File: config.mk
export PLATFORM = asap7
export DESIGN_NAME = blackjack_table
export DESIGN_NICKNAME = d
export VERILOG_FILES = /design/src/rtl/blackjack_table.sv
export SDC_FILE = /design/constraint.sdc
export NUM_CORES = 1
export LEC_CHECK = 0
export ABC_AREA = 1
export BUFFER_PORTS_ARGS = -buffer_cell BUFx2_ASAP7_75t_R
export CAP_MARGIN = 10
export CORE_MARGIN = 1.5
export CORE_UTILIZATION = 55
export CORNER = BC
export CTS_CLUSTER_DIAMETER = 8
export DETAILED_ROUTE_END_ITERATION = 7
export PLACE_DENSITY = 0.87
export SYNTH_ARGS = -nofsm -noshare
export SYNTH_HDL_FRONTEND = slang
export SYNTH_SLANG_ARGS = --single-unit
File: constraint.sdc
# times in ps, capacitances in fF
create_clock -name i_clk -period 680 [get_ports i_clk]
set_input_delay 136 -clock i_clk [delete_from_list [all_inputs] [get_ports i_clk]]
set_output_delay 136 -clock i_clk [all_outputs]
set_load 1 [all_outputs]
File: src/rtl/blackjack_table.sv
// blackjack_table: multi-seat blackjack round controller with card-deck handshake; CHARLIE_RULE_EN makes a full non-bust hand an automatic win
module blackjack_table #(
  parameter int NUM_SEATS    = 2,
  parameter int MAX_CARDS    = 5,
  parameter int DEALER_STAND = 17
) (
  input  logic                   i_clk,
  input  logic                   i_reset,
  input  logic                   i_start,
  input  logic                   i_hit,
  input  logic                   i_stand,
  output logic                   o_cardReq,
  input  logic                   i_cardValid,
  input  logic [3:0]             i_cardRank,
  output logic [NUM_SEATS*6-1:0] o_seatSum,
  output logic [5:0]             o_dealerSum,
  output logic [2:0]             o_state,
  output logic [1:0]             o_activeSeat,
  output logic [NUM_SEATS*2-1:0] o_result,
  output logic                   o_done
);
  typedef enum logic [2:0] {IDLE = 3'd0, DEAL = 3'd1, PLAYER = 3'd2, DEALER = 3'd3, RESOLVE = 3'd4, DONE = 3'd5} state_t;
  localparam int NH = NUM_SEATS + 1;
  localparam logic [2:0] DH = 3'(NUM_SEATS);
  localparam logic [3:0] NS = 4'(NUM_SEATS);
  localparam logic [3:0] LAST_DEAL = 4'(2 * NUM_SEATS + 1);
  localparam logic [1:0] LAST_SEAT = 2'(NUM_SEATS - 1);
  localparam logic [2:0] MAXC = 3'(MAX_CARDS);
  localparam logic [5:0] STAND = 6'(DEALER_STAND);
  state_t state_q, state_d;
  logic req_q, req_d;
  logic [3:0] di_q, di_d;
  logic [1:0] act_q, act_d;
  logic [5:0] up_q, up_d;
  logic [5:0] hard_q [NH];
  logic [5:0] hard_d [NH];
  logic ace_q [NH];
  logic ace_d [NH];
  logic [2:0] cnt_q [NH];
  logic [2:0] cnt_d [NH];
  logic [1:0] res_q [NUM_SEATS];
  logic [1:0] res_d [NUM_SEATS];
  logic [5:0] val, a_sum, d_sum, s;
  logic [2:0] tgt, a_cnt;
  logic take, all_bust, d_nat, nat, ch;
  function automatic logic [5:0] best(input logic [5:0] h, input logic a);
    return (a && h <= 6'd11) ? h + 6'd10 : h;
  endfunction
  always_comb begin
    val = i_cardRank >= 4'd10 ? 6'd10 : {2'b00, i_cardRank};
    take = req_q & i_cardValid;
    d_sum = best(hard_q[NUM_SEATS], ace_q[NUM_SEATS]);
    d_nat = cnt_q[NUM_SEATS] == 3'd2 && d_sum == 6'd21;
    a_sum = '0;
    a_cnt = '0;
    all_bust = 1'b1;
    s = '0;
    nat = 1'b0;
    ch = 1'b0;
    for (int i = 0; i < NUM_SEATS; i++) begin
      if (act_q == 2'(i)) begin
        a_sum = best(hard_q[i], ace_q[i]);
        a_cnt = cnt_q[i];
      end
      all_bust &= hard_q[i] > 6'd21;
    end
    tgt = state_q == DEALER ? DH :
          state_q == PLAYER ? {1'b0, act_q} :
          di_q < NS ? di_q[2:0] :
          (di_q == NS || di_q == LAST_DEAL) ? DH : 3'(di_q - NS - 4'd1);
    state_d = state_q;
    req_d = req_q;
    di_d = di_q;
    act_d = act_q;
    up_d = up_q;
    hard_d = hard_q;
    ace_d = ace_q;
    cnt_d = cnt_q;
    res_d = res_q;
    case (state_q)
      IDLE, DONE: if (i_start) begin
        state_d = DEAL;
        req_d = 1'b1;
        di_d = '0;
        act_d = '0;
        up_d = '0;
        for (int i = 0; i < NH; i++) begin
          hard_d[i] = '0;
          ace_d[i] = 1'b0;
          cnt_d[i] = '0;
        end
        for (int i = 0; i < NUM_SEATS; i++) res_d[i] = '0;
      end
      DEAL: begin
        req_d = !(take);
        if (take) begin
          di_d = di_q + 4'd1;
          if (di_q == LAST_DEAL) begin
            req_d = 1'b0;
            state_d = PLAYER;
            act_d = '0;
          end
        end
      end
      PLAYER: begin
        if (req_q) req_d = !i_cardValid;
        else if (a_sum >= 6'd21 || a_cnt == MAXC || i_stand) begin
          act_d = act_q == LAST_SEAT ? act_q : act_q + 2'd1;
          state_d = act_q == LAST_SEAT ? DEALER : PLAYER;
        end else if (i_hit) req_d = 1'b1;
      end
      DEALER: begin
        if (req_q) req_d = !i_cardValid;
        else if (all_bust || d_sum >= STAND || cnt_q[NUM_SEATS] == MAXC) state_d = RESOLVE;
        else req_d = 1'b1;
      end
      RESOLVE: begin
        state_d = DONE;
        for (int i = 0; i < NUM_SEATS; i++) begin
          s = best(hard_q[i], ace_q[i]);
          nat = cnt_q[i] == 3'd2 && s == 6'd21;
`ifdef CHARLIE_RULE_EN
          ch = cnt_q[i] == MAXC;
`else
          ch = 1'b0;
`endif
          res_d[i] = hard_q[i] > 6'd21 ? 2'b01 :
                     (ch || d_sum > 6'd21 || s > d_sum || (s == d_sum && nat && !d_nat)) ? 2'b11 :
                     (s < d_sum || (s == d_sum && !nat && d_nat)) ? 2'b01 : 2'b10;
        end
      end
      default: state_d = IDLE;
    endcase
    for (int i = 0; i < NH; i++) begin
      if (take && tgt == 3'(i)) begin
        hard_d[i] = hard_q[i] + val;
        cnt_d[i] = cnt_q[i] + 3'd1;
        ace_d[i] = ace_q[i] | (i_cardRank == 4'd1);
      end
    end
    if (take && tgt == DH && cnt_q[NUM_SEATS] == 3'd0) up_d = val;
  end
  always_ff @(posedge i_clk) begin
    if (i_reset) begin
      state_q <= IDLE;
      req_q <= 1'b0;
      di_q <= '0;
      act_q <= '0;
      up_q <= '0;
      for (int i = 0; i < NH; i++) begin
        hard_q[i] <= '0;
        ace_q[i] <= 1'b0;
        cnt_q[i] <= '0;
      end
      for (int i = 0; i < NUM_SEATS; i++) res_q[i] <= '0;
    end else begin
      state_q <= state_d;
      req_q <= req_d;
      di_q <= di_d;
      act_q <= act_d;
      up_q <= up_d;
      hard_q <= hard_d;
      ace_q <= ace_d;
      cnt_q <= cnt_d;
      res_q <= res_d;
    end
  end
  always_comb begin
    o_seatSum = '0;
    o_result = '0;
    for (int i = 0; i < NUM_SEATS; i++) begin
      o_seatSum[6*i +: 6] = best(hard_q[i], ace_q[i]);
      o_result[2*i +: 2] = res_q[i];
    end
  end
  assign o_cardReq = req_q;
  assign o_state = state_q;
  assign o_activeSeat = act_q;
  assign o_done = state_q == DONE;
  assign o_dealerSum = (state_q == DEALER || state_q == RESOLVE || state_q == DONE) ? d_sum : up_q;
endmodule

==> After elaboration in Yosys (flattened, before gate mapping) <==
Index checks and enable logic that the tools add are counted.
{ "word_totals": {"word_cells": 205, "reg_bits": 50, "in_bits": 10, "output_inout_bits": 29} }
{ "op_classes": {"n_eq_ne": 29, "reduce_logical": 62, "bitwise_logic": 5, "order_cmp": 14, "addsub": 13, "mux": 66} }
{ "ops": {"columns": ["op", "n"], "rows": [
  ["$mux W6", 12],
  ["$mux W3", 18],
  ["$mux W18", 2],
  ["$mux W2", 12],
  ["$reduce_bool A2 Y1", 10],
  ["$add A6 B4 Y6", 3],
  ["$add A6 B4 Y6 const B", 3],
  ["$eq A3 B2 Y1 const B", 6],
  ["$eq A6 B5 Y1 const B", 3],
  ["$gt A6 B5 Y1 const B", 3],
  ["$le A6 B4 Y1 const B", 3],
  ["$logic_and A1 B1 Y1", 18],
  ["$mux W9", 2],
  ["$pmux W4 S2", 2],
  ["$pmux W3 S5", 1],
  ["$ne A2 B2 Y1 const B", 7],
  ["$reduce_and A7 Y1", 2],
  ["$logic_or A1 B1 Y1", 13],
  ["$eq A3 B3 Y1 const B", 4],
  ["$eq A6 B6 Y1", 2],
  ["$ge A6 B5 Y1 const B", 2],
  ["$gt A6 B6 Y1", 2],
  ["$lt A6 B6 Y1", 2],
  ["$mux W1", 12],
  ["26 further kinds", 45]
]} }

==> Logic depth before layout (Yosys ltp) <==
Gate-level depths: netlist (run 1).
{ "depth": {"ltp_word": 13, "mapped_depth": 15} }

==> Worst setup path after synthesis (run 1) <==
OpenSTA, ideal clock, no wires.
{ "synth_path": {"path_kind": "input-to-reg", "from": "in i_cardRank[2]", "to": "reg hard_q[4] (netlist name)", "slack_ps": 340.4, "path_buffers": 0, "arrival_time_ps": 324.6, "required_time_ps": 664.9, "cell_stages": 10, "cell_sequence": "INVx1 -> OA21x2 -> INVx1 -> FAx1 -> FAx1 -> FAx1 -> NOR2x1 -> NOR2x1 -> OA21x2 -> OA21x2"} }
{ "synth_between": {"elab_chain_cells": 4} }
{ "synth_rtl": {"columns": ["element", "line", "source"], "rows": [
  ["start, declared", "14", "input logic [3:0] i_cardRank,"],
  ["$ge A4 B4 Y1", "50", "val = i_cardRank >= 4'd10 ? 6'd10 : {2'b00, i_cardRank};"],
  ["$mux W4 *", "50", null],
  ["$add A6 B4 Y6 *", "136", "hard_d[i] = hard_q[i] + val;"],
  ["$mux W6 *", "135", "if (take && tgt == 3'(i)) begin"],
  ["end signal, assigned", "162", "hard_q <= hard_d;"],
  ["end, declared", "35", "logic [5:0] hard_q [NH];"]
]} }
Every way passes the cells marked *; elsewhere a longest branch is shown, timed or not.
A chain may end at the register's enable or synchronous reset.

==> Worst setup path in the final report (run 1) <==
{ "layout_path": {"from": "reg state_q[1], in the netlist o_state[1]", "to": "out o_dealerSum[0]"} }
{ "layout_between": {"elab_chain_cells": 4, "word_cells_on_any_way": 6} }
{ "layout_rtl": {"columns": ["element", "line", "source"], "rows": [
  ["start, declared", "30", "state_t state_q, state_d;"],
  ["start signal, assigned", "157", "state_q <= state_d;"],
  ["$eq A3 B2 Y1 / $eq A3 B3 Y1 (equally long branches)", "180", "assign o_dealerSum = (state_q == DEALER || state_q == RESOLVE || state_q == DONE) ? d_sum : up_q;"],
  ["$logic_or A1 B1 Y1", "180", null],
  ["$logic_or A1 B1 Y1 *", "180", null],
  ["$mux W6 *", "180", null],
  ["end, declared", "16", "output logic [5:0] o_dealerSum,"]
]} }
Marks and branches as above.

==> impl_metrics.tcl, run 1 <==
set metrics [dict create \
    yosys.cell_types.count 42 \
    clk_latency_ps 45 \
    die-area_sq_um 195 \
    powerDensity_nw_per_um2 6210 \
    wirelength_mm 1.34 \
    ys_ff_latch 48 \
    final_util 0.602 \
    total_power_uw 440 \
    syn_nets 602 \
    die_w_um 13.9 \
    dpl_cell_area_sq_um 69.8 \
    detail-route-antenna-nets 0 \
    rsz0062_at_grt "no" \
    dpl.hpwl_mm 1.11 \
    synthTopCellsByCount "88 x INVx1, 70 x NAND2x1, 70 x NOR2x1, 48 x DFFHQNx1, 36 x AOI21x1" \
    gp_congestion 0.616 \
    drc_errors 0 \
    firstDrtPassIters 4 \
    holdCritPathClass "reg2reg" \
    num_vias 4880 \
    yosys_warnings 1 \
    maxCapViolCount 0 \
    multi_input_area_sq_um 45.9 \
    cts-htree-levels 2 \
    power_leakage_nw 49.1 \
    criticalPathCategory "reg2out" \
    grtUsageTotal 0.0851 \
    syn_area_sq_um 65.9 \
    synth_area_per_cell_sq_um 0.113 \
    cts.sinks 48 \
    yosysTopAreaCell "DFFHQNx1" \
    drt_iter0_markers 76 \
    grt_pass1_wl_mm 2.18 \
    critPathLaunchType "register" \
    drive_above_1_share 0.256 \
    worst_pin_slew_ps 123 \
    cts.path.max_buffers 2 \
    synth.top_cell.area_share 0.212 \
    vias_per_cell 7.03 \
    postSynthCellCount 583 \
    grt_overflow_total 0 \
    path_max_fanout 6 \
    setup_viol 0 \
    cts_setup_buffers 0 \
    nFillCells 621 \
    ctsHoldBuffers 0 \
    core.rowCount 40 \
    cts.clk_slew.worst_paths_ps 21 \
    final_cell_area_sq_um 70.9 \
    fin_crit_sh 0.573 \
    die_height_um 13.9 \
    worstSetupEndpointType "output pin" \
    required_ps 544 \
    syn2layout_area_growth_pct 7.58 \
    drv_slew 0 \
    hold_viol 0 \
    wl_per_cell_um 1.93 \
    skew_ps 3.00 \
    cts_tree "done" \
    fmax_mhz 2570 \
    cts_root_buf "BUFx4" \
    seqCellArea_sq_um 14.0 \
    seq_area_frac_synth 0.212 \
    yosys-top-cells-area "DFFHQNx1 21%, NAND2x1 9.3%, NOR2x1 9.3%" \
    ctsResizeCount 0 \
    io_pins 39 \
    setup_tns_ps 0 \
    grt_max_degree 28 \
    start_util 0.560 \
    peakVddDrop_mv 2.26 \
    synthArstFlopShare 0 \
    synth-main-ff-cell "DFFHQNx1" \
    grt_pass1_vias 4493 \
    cp.arrival_ps 253 \
    core_area_sq_um 118 \
    nets 632 \
    port_buffers 38 \
    layout_min_cycle_time_ps 389 \
    cts_made_buffers 5 \
    run_status "finished, final reports clean" \
    synth.most_common_cell "INVx1" \
    slew_headroom 0.617 \
    antenna_cells 0 \
]
[final timing paths]
kind,from,endpoint,slack (ps),cells after the start
max,o_state[1],o_dealerSum[0],291,7
min,o_cardReq,o_cardReq,47,2
min reg2reg,o_cardReq,o_cardReq,47,2
max reg2reg,hard_q[5],o_state[2],394,10
[worst max-delay path, cell delays in order, from the launching register on]
cell and delay, ps:
DFFHQNx1 53, INVx1 25, AND3x1 36, NOR2x1 24, AND2x2 26, INVx1 13, AO21x1 16, BUFx2 14
[cell type report]
class                   instances  share of cell area
well taps                      80              0.0329
clock buffers                   8              0.0160
inverters                     102              0.0680
flip-flops and latches         48               0.197
multi-input cells             418               0.647
repair buffers                 38              0.0391
[cell usage in the layout (no fill, tap or decap), types with 5 or more instances in the layout]
master / netlist / routed
XNOR2x2: 5 / 5
NAND2x2: 9 / 9
BUFx4: 0 / 5
OA21x2: 17 / 17
AND2x4: 7 / 7
BUFx2: 11 / 39
DFFHQNx1: 48 / 48
AO22x1: 7 / 7
AND2x2: 26 / 26
FAx1: 9 / 9
XOR2x2: 19 / 19
AO21x1: 35 / 35
AND3x1: 27 / 27
INVx1: 88 / 88
INVx2: 9 / 9
AOI21x1: 36 / 36
AOI22x1: 7 / 7
OAI21x1: 29 / 29
NAND2x1: 70 / 70
NAND3x1: 14 / 14
NOR2x1: 70 / 70
[logic make-up after synthesis]
| family | Yosys count | share of synthesized area |
|---|---|---|
| AO/OA/AOI/OAI | 142 | 0.243 |
| XOR/XNOR | 24 | 0.0584 |
| adder cells (fa/ha/maj) | 11 | 0.0318 |
| buffers and inverters | 117 | 0.0920 |
| flip-flops | 48 | 0.212 |
| AND/OR/NAND/NOR | 241 | 0.363 |
[sequential cells by signal, summed over array words and instances, names as in the netlist]
signal        count
o_result          4
o_state           3
o_activeSeat      2
up_q              4
di_q              4
cnt_q             9
ace_q             3
hard_q           18
o_cardReq         1
[per-layer routing]
metal / routed length (um) / global-route usage / up-vias
M3: 684 / 0.181 / 300
M7: 0 / 0 / -
M2: 476 / 0.193 / 2639
M4: 145 / 0.0190 / 37
M1: - / - / 1904
M6: 0 / 0 / 0
M5: 33 / 0.0179 / 0
[where the power goes]
group          internal (mW)  switching [mW]  total [mW]
registers              0.121          0.0121       0.133
logic                 0.0823           0.145       0.227
clock network         0.0426          0.0371      0.0797
total                  0.246           0.194       0.440
[per-stage QoR]
stage                     instances  setup slack [ps]  hold slack [ps]
after floorplan                 583               340             44.1
after global placement          686               299             45.2
after detailed placement        686               296             46.7
after CTS                       694               291             47.0
after global routing            694               281             50.0
final                           694               291             47.4
(Power assumes the default switching activity.)
==> inputs of run 2 (changes only) <==
- clock period: 680 -> 360 ps (I/O delays scaled with it)
==> impl_metrics.tcl, run 2 (same netlist as run 1, synthesis figures left out) <==
set metrics [dict create \
    grt_max_degree 27 \
    io_pins 39 \
    ff2ff_path_depth 10 \
    required_ps 288 \
    reg_top3 "hard_q: 18 flops, cnt_q: 9 flops" \
    grt_pass1_wl_mm 2.13 \
    routed-wl-m4_um 133 \
    slew_headroom 0.655 \
    worstSetupEndpointType "output pin" \
    syn2layout_area_growth_pct 7.28 \
    hold_path_depth 2 \
    critPathLaunchType "register" \
    core.rowCount 40 \
    timing.rr.start "hard_q[5]" \
    dpl_cell_area_sq_um 70.0 \
    combPwrFrac 0.540 \
    reg2reg_slack_ps 73 \
    drv_slew 0 \
    setup_tns_ps 0 \
    nets 634 \
    drive_above_1_share 0.258 \
    layout_min_cycle_time_ps 326 \
    multi_input_area_sq_um 45.9 \
    antenna_cells 0 \
    core_area_sq_um 118 \
    hold_viol 0 \
    cts_root_buf "BUFx4" \
    die_height_um 13.9 \
    start_util 0.560 \
    drt_iter0_markers 59 \
    wl_per_cell_um 1.89 \
    pwr-share-clk 0.142 \
    cts.path.max_buffers 2 \
    grtUsageTotal 0.0830 \
    min_from "o_cardReq" \
    cts_setup_buffers 0 \
    wirelength_m2_um 476 \
    dpl.hpwl_mm 1.11 \
    fin_crit_sh 0.904 \
    nFillCells 631 \
    vias_per_cell 6.89 \
    grt_pass1_vias 4549 \
    die-area_sq_um 195 \
    sw_frac_of_total 0.459 \
    criticalPathCategory "reg2out" \
    internal_power_uw 428 \
    wirelength_mm 1.31 \
    ctsResizeCount 0 \
    r2r_end "o_state[1]" \
    rsz0062_at_grt "no" \
    top_register "hard_q" \
    cts.clk_slew.worst_paths_ps 22 \
    seq_power_share 0.318 \
    port_buffers 38 \
    grt_overflow_total 0 \
    num_vias 4798 \
    largest_register_ff_count 18 \
    power_leakage_nw 48.8 \
    seqCellArea_sq_um 14.0 \
    layout_common_cells "88 x INVx1, 70 x NAND2x1, 70 x NOR2x1" \
    gp_congestion 0.610 \
    cts_tree "done" \
    holdCritPathClass "reg2reg" \
    detail-route-antenna-nets 0 \
    path_max_fanout 6 \
    cts.sinks 48 \
    run_status "finished, final reports clean" \
    final_cell_area_sq_um 70.7 \
    cts-htree-levels 2 \
    dr_wl_m3_um 662 \
    drc_errors 0 \
    switchingPower_uw 364 \
    holdPathEnd "o_cardReq" \
    powerDensity_nw_per_um2 11200 \
    worst_pin_slew_ps 110 \
    clk_latency_ps 45 \
    ctsHoldBuffers 0 \
    fmax_mhz 3070 \
    layout_commonest_cell "INVx1" \
    setup_viol 0 \
    cts_made_buffers 5 \
    cp.arrival_ps 254 \
    maxCapViolCount 0 \
    skew_ps 3.04 \
    peakVddDrop_mv 4.33 \
    firstDrtPassIters 4 \
    die_w_um 13.9 \
]
[run 2: cell count changes in the layout (fill, tap and decap cells not counted)]
cell / previous run / this run
BUFx3: 0 / 2
BUFx2: 39 / 40
BUFx24: 1 / 0
BUFx4f: 1 / 0
INVx5: 1 / 2
[run 2: worst max-delay path, stage by stage (launching register included)]
cell and delay, ps:
DFFHQNx1 53, INVx1 25, AND3x1 37, NOR2x1 24
AND2x2 26, INVx1 13, AO21x1 16, BUFx2 13
[run 2: power by group through the flow]
stage          clock [mW]  sequential, mW  combinational (mW)
6_report            0.113           0.251               0.428
5_1_grt             0.120           0.252               0.446
4_1_cts             0.114           0.251               0.428
3_5_place_dp            0           0.260               0.427
3_3_place_gp            0           0.259               0.422
2_1_floorplan           0           0.255               0.379
[run 2: per-stage QoR]
| step | hold slack (ps) | power, mW | std cells | setup WS (ps) | util |
|---|---|---|---|---|---|
| finish | 46.7 | 0.791 | 696 | 34.4 | 0.600 |
| global route | 50.0 | 0.818 | 696 | 25.9 | 0.600 |
| CTS | 46.4 | 0.792 | 696 | 35.9 | 0.600 |
| detailed placement | 46.0 | 0.687 | 688 | 54.5 | 0.594 |
| global placement | 45.2 | 0.681 | 688 | 58.8 | 0.594 |
| floorplan | 44.1 | 0.634 | 583 | 84.4 | - |
[run 2: cell type report]
type                            instances  share of cell area
Tap cell                               80              0.0330
Multi-Input combinational cell        418               0.649
Timing Repair Buffer                   40              0.0416
Inverter                              102              0.0682
Sequential cell                        48               0.198
Clock buffer                            7             0.00928
Clock inverter                          1             0.00144
[run 2: how the worst max path moves through the flow]
stage / end / start / depth (start not counted)
after floorplan: hard_q[4] / i_cardRank[2] / 10
after global placement: hard_q[4] / i_cardRank[2] / 11
after detailed placement: hard_q[4] / i_cardRank[2] / 11
after CTS: o_dealerSum[0] / o_state[1] / 7
after global routing: o_dealerSum[0] / o_state[1] / 7
final: o_dealerSum[0] / o_state[1] / 7
[run 2: layer usage]
metal  GRT usage  share of wire
M5        0.0231          0.031
M6             0              0
M2         0.184           0.36
M3         0.175           0.50
M7             0              0
M4        0.0190           0.10
==> inputs of run 3 (changes only) <==
- CORE_UTILIZATION: 55 -> 41
- PLACE_DENSITY: 0.87 -> 0.71
==> impl_metrics.tcl, run 3 (same netlist as run 1, synthesis figures left out) <==
set metrics [dict create \
    detail-route-antenna-nets 0 \
    die-area_sq_um 246 \
    grt_max_degree 27 \
    fmax_mhz 3050 \
    wirelength_mm 1.36 \
    ctsResizeCount 0 \
    rsz0062_at_grt "no" \
    nets 633 \
    sw_frac_of_total 0.463 \
    critPathLaunchType "register" \
    largest_register_ff_count 18 \
    fin_crit_sh 0.910 \
    die_w_um 15.7 \
    ff2ff_path_depth 12 \
    grt_overflow_total 0 \
    core_area_sq_um 157 \
    die_height_um 15.7 \
    worstSetupEndpointType "output pin" \
    cts_tree "done" \
    cp.arrival_ps 256 \
    fin_cells 707 \
    pwr-share-clk 0.148 \
    critPathBufInv 3 \
    seq_power_share 0.315 \
    crit_slowest_cell "DFFHQNx1" \
    timing.rr.start "o_state[2]" \
    drt_iter0_markers 67 \
    setup_viol 0 \
    port_buffers 38 \
    drc_errors 0 \
    grtUsageTotal 0.0691 \
    cts.sinks 48 \
    clk_latency_ps 46 \
    start_util 0.420 \
    powerDensity_nw_per_um2 11200 \
    cts-htree-levels 2 \
    hold_viol 0 \
    layout_commonest_cell "INVx1" \
    max_stage_delay_ps 53 \
    dpl.hpwl_mm 1.16 \
    slew_headroom 0.635 \
    run_status "finished, final reports clean" \
    required_ps 288 \
    top_register "hard_q" \
    worst_pin_slew_ps 117 \
    antenna_cells 0 \
    cts_setup_buffers 0 \
    nFillCells 822 \
    reg2reg_slack_ps 77 \
    combPwrFrac 0.537 \
    cts_made_buffers 5 \
    firstDrtPassIters 4 \
    reg_top3 "hard_q: 18 flops, cnt_q: 9 flops" \
    drv_slew 0 \
    cp_top_family "simple AND/OR/NAND/NOR gates" \
    maxCapViolCount 0 \
    gp_congestion 0.591 \
    criticalPathCategory "reg2out" \
    cts_root_buf "BUFx4" \
    layout_common_cells "88 x INVx1, 70 x NAND2x1, 70 x NOR2x1" \
    crit_cells 7 \
    grt_pass1_vias 4423 \
    setup_tns_ps 0 \
    vias_per_cell 6.69 \
    min_from "o_cardReq" \
    syn2layout_area_growth_pct 7.74 \
    num_vias 4730 \
    r2r_end "up_q[1]" \
    ctsHoldBuffers 0 \
    skew_ps 3.12 \
    cts.clk_slew.worst_paths_ps 22 \
    crit_path_frequent_cell "INVx1" \
    io_pins 39 \
    power_leakage_nw 48.8 \
    hold_path_depth 2 \
    grt_pass1_wl_mm 2.18 \
    holdCritPathClass "reg2reg" \
    layout_min_cycle_time_ps 328 \
    dp_cells 699 \
    switchingPower_uw 370 \
    drive_above_1_share 0.257 \
    core.rowCount 46 \
    path_max_fanout 6 \
    internal_power_uw 429 \
    cts.path.max_buffers 2 \
    wl_per_cell_um 1.92 \
    holdPathEnd "o_cardReq" \
    cp_cell_sequence "INVx1 > AND3x1 > NOR2x1 > AND2x2 > INVx1 > AO21x1 > BUFx2" \
    peakVddDrop_mv 3.08 \
]
[run 3: changes by cell type in the layout (fill, tap and decap cells not counted), sizes merged]
cell,delta
BUF,-2
INV,+1
[run 3: worst reg2reg max path: cells and delay by family (launching register included)]
kind            cells  stage delay (ps)
buf+inv             3               46
simple gates        6              112
flops               1               59
compound gates      3               54
[run 3: area by class of cell]
type	count	area [sq um]	share of cell area
tap	92	2.68	0.0378
clock inverter	2	0.175	0.00246
timing repair buffer	39	2.86	0.0402
sequential	48	14.0	0.197
clock buffer	6	0.627	0.00883
inverter	102	4.83	0.0679
multi-input combinational	418	45.9	0.646
[run 3: metrics by stage]
step	hold WS [ps]	utilization	total power [mW]	area, sq um	worst slack (ps)
finish	46.2	0.453	0.799	71.0	32.5
global route	48.4	0.453	0.828	71.0	21.6
CTS	45.9	0.453	0.801	71.0	32.0
detailed placement	45.6	0.448	0.689	70.2	43.3
global placement	45.2	0.448	0.684	70.2	46.2
floorplan	44.1	-	0.634	65.9	84.4
[run 3: worst max path at each step]
stage / slack (ps) / start / to
final: 32 / o_state[1] / o_dealerSum[0]
after global routing: 22 / o_state[1] / o_dealerSum[0]
after CTS: 32 / o_state[1] / o_dealerSum[0]
after detailed placement: 43 / i_cardRank[3] / hard_q[5]
after global placement: 46 / i_cardRank[3] / hard_q[4]
after floorplan: 84 / i_cardRank[2] / hard_q[4]
[run 3: power by group through the flow]
| stage | Sequential [mW] | Clock (mW) | Combinational, mW |
|---|---|---|---|
| 3_3_place_gp | 0.260 | 0 | 0.425 |
| 4_1_cts | 0.251 | 0.120 | 0.430 |
| 3_5_place_dp | 0.260 | 0 | 0.429 |
| 5_1_grt | 0.253 | 0.127 | 0.449 |
| 2_1_floorplan | 0.255 | 0 | 0.379 |
| 6_report | 0.251 | 0.118 | 0.429 |
[run 3: per-layer routing]
metal	routed length [um]	vias up	GRT usage
M7	0	-	0
M6	0	0	0
M5	35	0	0.0170
M4	103	33	0.0177
M3	692	212	0.145
M2	524	2578	0.152
M1	-	1907	-
